[config.mk]
export PLATFORM = ihp-sg13g2
export DESIGN_NAME = register_file_32bit
export DESIGN_NICKNAME = d
export VERILOG_FILES = /design/src/rtl/regfile_pkg.sv /design/src/rtl/regfile_read_port.sv /design/src/rtl/register_file_32bit.sv
export SDC_FILE = /design/constraint.sdc
export NUM_CORES = 2
export LEC_CHECK = 0
export BUFFER_PORTS_ARGS = -buffer_cell sg13g2_buf_2
export CORE_AREA = 24 24 455 458
export CTS_CLUSTER_DIAMETER = 80
export DETAILED_ROUTE_END_ITERATION = 10
export DIE_AREA = 0 0 479 482
export GPL_ROUTABILITY_DRIVEN = 0
export PLACE_DENSITY_LB_ADDON = 0.05
export SKIP_CTS_REPAIR_TIMING = 1
export SLEW_MARGIN = 20
export SYNTH_ARGS = -nofsm -noshare
export SYNTH_HDL_FRONTEND = slang
export SYNTH_SLANG_ARGS = --single-unit
[constraint.sdc]
create_clock -name clk -period 22.5 [get_ports clk]
set_input_delay 2.25 -clock clk [delete_from_list [all_inputs] [get_ports clk]]
set_output_delay 2.25 -clock clk [all_outputs]
set_load 0.005 [all_outputs]
[src/rtl/regfile_pkg.sv]
// Shared sizing constants and word/address types for the 32 x 32 register file.
package regfile_pkg;

   localparam int DATA_WIDTH = 32;
   localparam int ADDR_WIDTH = 5;
   localparam int DEPTH      = 32;

   typedef logic [DATA_WIDTH-1:0] regWord_t;
   typedef logic [ADDR_WIDTH-1:0] regAddr_t;

   localparam regAddr_t ZERO_REG = '0;

endpackage

[src/rtl/regfile_read_port.sv]
// One combinational read port: address mux plus hardwired-zero check.
// With REGFILE_WRITE_BYPASS_EN defined, a same-cycle write to the read address is forwarded.
module regfile_read_port
   import regfile_pkg::*;
(
   input  regWord_t [DEPTH-1:0] regs,
   input  regAddr_t             addr,
`ifdef REGFILE_WRITE_BYPASS_EN
   input  logic                 rst,
   input  logic                 write,
   input  regAddr_t             destAddr,
   input  regWord_t             destData,
`endif
   output regWord_t             data
);

   always_comb begin
      data = regs[addr];
`ifdef REGFILE_WRITE_BYPASS_EN
      if (write && !rst && (destAddr == addr))
         data = destData;
`endif
      // Register 0 reads zero regardless of storage or forwarding.
      if (addr == ZERO_REG)
         data = '0;
   end

endmodule

[src/rtl/register_file_32bit.sv]
// 32-entry x 32-bit register file: two combinational read ports, one synchronous write port.
// Optional write-through forwarding on the read ports when REGFILE_WRITE_BYPASS_EN is defined.
module register_file_32bit
   import regfile_pkg::*;
(
   input  logic     clk,
   input  logic     Reset,
   input  logic     Write,
   input  regAddr_t AddrA,
   input  regAddr_t AddrB,
   input  regAddr_t DestAddr,
   input  regWord_t DestData,
   output regWord_t DataA,
   output regWord_t DataB
);

   regWord_t [DEPTH-1:0] regs;

   // Reset clears everything asynchronously; register 0 is never written so it stays zero.
   always_ff @(posedge clk or posedge Reset) begin
      if (Reset)
         regs <= '0;
      else if (Write && (DestAddr != ZERO_REG))
         regs[DestAddr] <= DestData;
   end

   regfile_read_port portA (
      .regs     (regs),
      .addr     (AddrA),
`ifdef REGFILE_WRITE_BYPASS_EN
      .rst      (Reset),
      .write    (Write),
      .destAddr (DestAddr),
      .destData (DestData),
`endif
      .data     (DataA)
   );

   regfile_read_port portB (
      .regs     (regs),
      .addr     (AddrB),
`ifdef REGFILE_WRITE_BYPASS_EN
      .rst      (Reset),
      .write    (Write),
      .destAddr (DestAddr),
      .destData (DestData),
`endif
      .data     (DataB)
   );

endmodule

# Yosys cells after proc, flatten, opt, wreduce, memory -nomap -nowiden

Index checks and enable logic that the tools add are counted.
W data, S select, Z words.

Order comparisons: 4
Multiplexer cells: 9
Reductions and logical operators: 5

Operators by type and width:

| operator             | count |
|---|---|
| $bwmux W1024         | 1 |
| $bmux W32 S5         | 2 |
| $demux W32 S5        | 1 |
| $mux W32             | 5 |
| $lt A5 B6 Y1 const B | 3 |
| $logic_not A5 Y1     | 2 |
| $ge A5 B1 Y1 const B | 1 |
| $reduce_bool A5 Y1   | 1 |
| $logic_and A1 B1 Y1  | 2 |

Register bits: 1024
Bits of input ports: 50
Output and inout bits: 64
Word-level logic and storage cells: 50

# Logic depth before layout (Yosys ltp)

Depth in word-level cells: 5
Gate-level depth with buffers: 9
Gate-level depth less buffers: 5

# By module

From an unflattened synthesis, not the netlist that was laid out.

Cell total of the unflattened synthesis: 4178
Area, all modules: 104424.8 sq um

By module, submodules not included:

| module              | instances | cells an instance | area an instance (sq um) | sequential area each (sq um) |
|---|---|---|---|---|
| register_file_32bit | 1         | 2298              | 71821.2                  | 48596.9 |
| regfile_read_port   | 2         | 940               | 16301.8                  | 0.0 |

# Least setup slack after synthesis

OpenSTA, ideal clock, no wires.

Path kind: in2out
Start: input port AddrB[0]
End: output port DataB[11]
Data arrival time: 3.038 ns
Required time: 20.250 ns
Path slack: 17.212 ns
Cell stages on the path: 7
Path buffers: 3
Cell sequence: buf_8 -> buf_16 -> buf_4 -> mux4_1 -> mux2_1 -> a22oi_1 -> nand2_1

Cells in the longest elaborated chain, start to end: 3
Elaborated cells between the ends (all ways): 4
Classes of those cells: mux (3); reduce/logical (1)

Ends and longest elaborated chain:

| item                           | RTL line                  | text |
|---|---|---|
| start: declaration             | register_file_32bit.sv:10 | `input regAddr_t AddrB,` |
| $bmux W32 S5                   | regfile_read_port.sv:18   | `data = regs[addr];` |
| $mux W32 (not written as such) | regfile_read_port.sv:18   |  |
| $mux W32 *                     | regfile_read_port.sv:24   | `if (addr == ZERO_REG)` |
| end: declaration               | register_file_32bit.sv:14 | `output regWord_t DataB` |

Every way passes the cells marked *; elsewhere a longest branch is shown, timed or not. The select of a mux whose other input is x is not followed.

# Final worst setup path

Start: input port AddrB[0]
End: output port DataB[16]

Same word-level chain as after synthesis.

==> summary.md <==
| Metric | Value |
|---|---|
| List of most frequent post-synthesis cells | `mux2_1 (1213), dfrbpq_1 (992), mux4_1 (414)` |
| DP Worst Slack | `roughly 14 ns` |
| Total Routing Usage GR | `0.141` |
| Hpwl dp | `188000 µm` |
| Mapped Cells | `a little under 4k` |
| Clock network power share | `0.319` |
| Worst Hold Slack | `0.328 ns` |
| Initial Util | `0.548` |
| Maximum fanout along the worst path | `8` |
| Top-count cell post-synth | `mux2_1` |
| Max-slew violation count | `0` |
| Vias in the first global route | `38.3k` |
| CTS Sinks | `around 990` |
| CP Depth | `15` |
| Worst path buffer plus inverter count | `11` |
| R2R depth | `1` |
| Final setup margin | `between 10 and 15 ns` |
| Chip Width | `approximately 480 µm` |
| TAP cells | `0` |
| Worst Max-Slew Pin Slew | `1.01 ns` |
| Synth cell types | `32` |
| Post-Route WL | `roughly 260000 µm` |
| Main synth FF type | `dfrbpq_1` |
| PD cells | `50.4 mW/mm²` |
| Max Root-Sink Buffers | `4` |
| Vias post-DR | `around 37k` |
| Crit path largest cell delay | `~0.39 ns` |
| CTS root buf | `buf_16` |
| Worst skew pair latency | `0.41 ns` |
| Mapped Area | `a little over 0.1 mm²` |
| Failing checks | `fanout limit` |
| Clock skew | `0 ns` |
| Clock buffer count from CTS | `~180` |
| RSZ-0062 raised after global routing | `false` |
| Critical Path AT | `5.97 ns` |
| Via density per instance | `8.36` |
| Pre-Repair DR Iteration Count | `5` |
| Flops & latches, synth | `~1000` |
| Std cell rows | `around 110` |
| Worst setup startpoint | `AddrB[0]` |
| IO buf count | `113` |
| Worst path required time | `between 20 and 25 ns` |
| Mapped Nets | `about 3.9k` |
| Diode count | `0` |
| Boundary Pins | `about 110` |
| Internal | `4.40 mW` |
| Status | `finished with violations` |
| DRT antenna net count | `0` |
| NumNets Final | `4408` |
| Cell Chain, Critical Path | `buf_2 > buf_1 > buf_1 > buf_1 > buf_1 > buf_1 > buf_1 > buf_1 > buf_1 > buf_1 > mux4_1 > mux2_1 > a22oi_1 > nand2_1 > buf_2` |
| Global-route wire length before repair | `about 360000 µm` |
| GRT Residual Overflow | `0` |
| Die height | `482 µm` |
| DP Cell Count | `approximately 4.2k` |
| Post-synthesis sequential area ratio | `0.478` |
| Initial antenna violation count | `3` |
| Cell taking the most area after synthesis | `dfrbpq_1` |
| Fill cells | `~8.7k` |
| Routed wire per std cell | `between 50 and 60 µm` |
| Final Hold Fails | `0` |
| Fmax | `122 MHz` |
| Leakage | `between 5000 and 6000 nW` |
| Sw Pwr | `a little over 1 mW` |
| CP Capture Point | `DataB[16]` |
| Final setup vio count | `0` |
| Residual DRC | `0` |
| Final Cycle Share | `0.365` |
| Worst R2R Setup Slack | `~22 ns` |
| Worst VDD drop | `between 1 and 1.5 mV` |
| CTS tree | `done` |
| Worst flop-to-flop path endpoint | `regs[845]$_DFFE_PP0P_` |
| Share of the synthesized area in the top cell type | `0.478` |
| Combinational fraction of design power | `0.125` |
| Fin cells | `4367` |
| Top Family by Delay on Critical Path | `buffers and inverters` |
| Max cap viols | `0` |
| Ranking of synthesized cells by area | `dfrbpq_1 (48%), mux2_1 (22%), mux4_1 (16%), buf_8 (4.6%), buf_4 (1.3%)` |
| Largest net degree at the start of global routing | `17` |
| Syn. warnings | `1` |
| Max-fanout violation count | `1` |
| Tightest Hold Check Type | `reg2reg` |
| Critical path class | `in2out` |
| Overall Power | `roughly 5.4 mW` |
| DRT iter0 DRCs | `~2.4k` |
| Seq pwr share | `0.556` |
| Die area | `approximately 0.23 mm²` |
| Setup TNS | `0 ns` |
| Worst slew margin relative to its limit | `0.596` |
| Crit Reg-Reg Startpoint | `regs[845]$_DFFE_PP0P_` |
| CP endpoint kind | `primary output` |
| Regs by FF count | `regs (992)` |
| Synth-to-layout area growth | `6.01%` |
| Layout cell share with drive strength beyond 1 | `0.0728` |
| Crit path launch type | `input port` |
| Sw frac | `0.188` |
| Most flops, register | `regs` |
| Slowest cell on the critical path | `buf_1` |
| Max FFs per register | `about 990` |
| Crit path top cell by count | `buf_1` |
| Core region area | `0.186 mm²` |
| Syn Area/Cell | `approximately 26 µm²` |
| H-Tree Depth | `5` |
| Tmin final | `approximately 8.2 ns` |
| Clk pin slew, worst setup/hold paths | `around 0.020 ns` |
-- per-stage QoR --
| stage | area, µm² | util |
|---|---|---|
| final | 108000 | 0.581 |
| after CTS | 108000 | 0.581 |
| after floorplan | 102000 | - |
| after global routing | 108000 | 0.581 |
| after detailed placement | 99600 | 0.537 |
| after global placement | 99600 | 0.537 |
-- kinds of logic (layout without fill, tap and decap cells) --
group | after synthesis | count (layout) | synth area share
AO/OA/AOI/OAI | 359 | 359 | 0.0375
buffers and inverters | 513 | 1033 | 0.0818
flip-flops | 992 | 992 | 0.478
multiplexers | 1627 | 1627 | 0.372
AND/OR/NAND/NOR | 356 | 356 | 0.0305
-- how the worst min path moves through the flow --
stage | startpoint | endpoint | cells past startpoint
6_report | regs[715]$_DFFE_PP0P_ | regs[715]$_DFFE_PP0P_ | 1
5_1_grt | regs[294]$_DFFE_PP0P_ | regs[294]$_DFFE_PP0P_ | 1
4_1_cts | regs[289]$_DFFE_PP0P_ | regs[289]$_DFFE_PP0P_ | 1
3_5_place_dp | regs[289]$_DFFE_PP0P_ | regs[289]$_DFFE_PP0P_ | 1
3_3_place_gp | regs[960]$_DFFE_PP0P_ | regs[960]$_DFFE_PP0P_ | 1
2_1_floorplan | regs[434]$_DFFE_PP0P_ | regs[434]$_DFFE_PP0P_ | 1
-- cell type report --
| class | instances | area, µm² | share of cell area |
|---|---|---|---|
| clock buffers | 179 | 8080 | 0.0750 |
| inverters | 28 | 156 | 0.00145 |
| clock inverters | 7 | 43.5 | 0.000404 |
| flip-flops and latches | 992 | 48600 | 0.451 |
| multi-input cells | 2342 | 44700 | 0.415 |
| repair buffers | 819 | 6150 | 0.0571 |
-- cell usage in the layout, fill, tap and decap left out, types with 3 or more instances in the layout --
master / Yosys / final
a22oi_1: 73 / 73
inv_2: 2 / 5
or2_1: 7 / 7
nand2_1: 57 / 57
buf_2: 44 / 113
nor3_1: 44 / 44
nand2b_1: 29 / 29
mux2_1: 1213 / 1213
nand2_2: 3 / 3
nand3_1: 7 / 7
dfrbpq_1: 992 / 992
mux4_1: 414 / 414
a21oi_1: 89 / 89
nor2b_1: 74 / 74
buf_1: 135 / 706
buf_16: 17 / 177
inv_1: 26 / 30
o21ai_1: 120 / 120
nand3b_1: 6 / 6
nor2_2: 9 / 9
nor2_1: 82 / 82
nor2b_2: 3 / 3
and2_1: 25 / 25
a221oi_1: 77 / 77
-- power groups by stage --
stage / clock network [mW] / logic (mW) / registers, mW
after floorplan: 0 / 0.550 / 3.12
after global placement: 0 / 0.657 / 3.01
after detailed placement: 0 / 0.667 / 3.03
after CTS: 1.72 / 0.673 / 3.01
after global routing: 1.79 / 0.722 / 3.04
final: 1.73 / 0.677 / 3.02
-- routing by layer --
metal	track usage	wire length (µm)
Metal5	0	156
Metal2	0.324	125000
Metal4	0.00580	9120
Metal3	0.241	122000
Note: power is estimated with default switching activity, not from simulation.
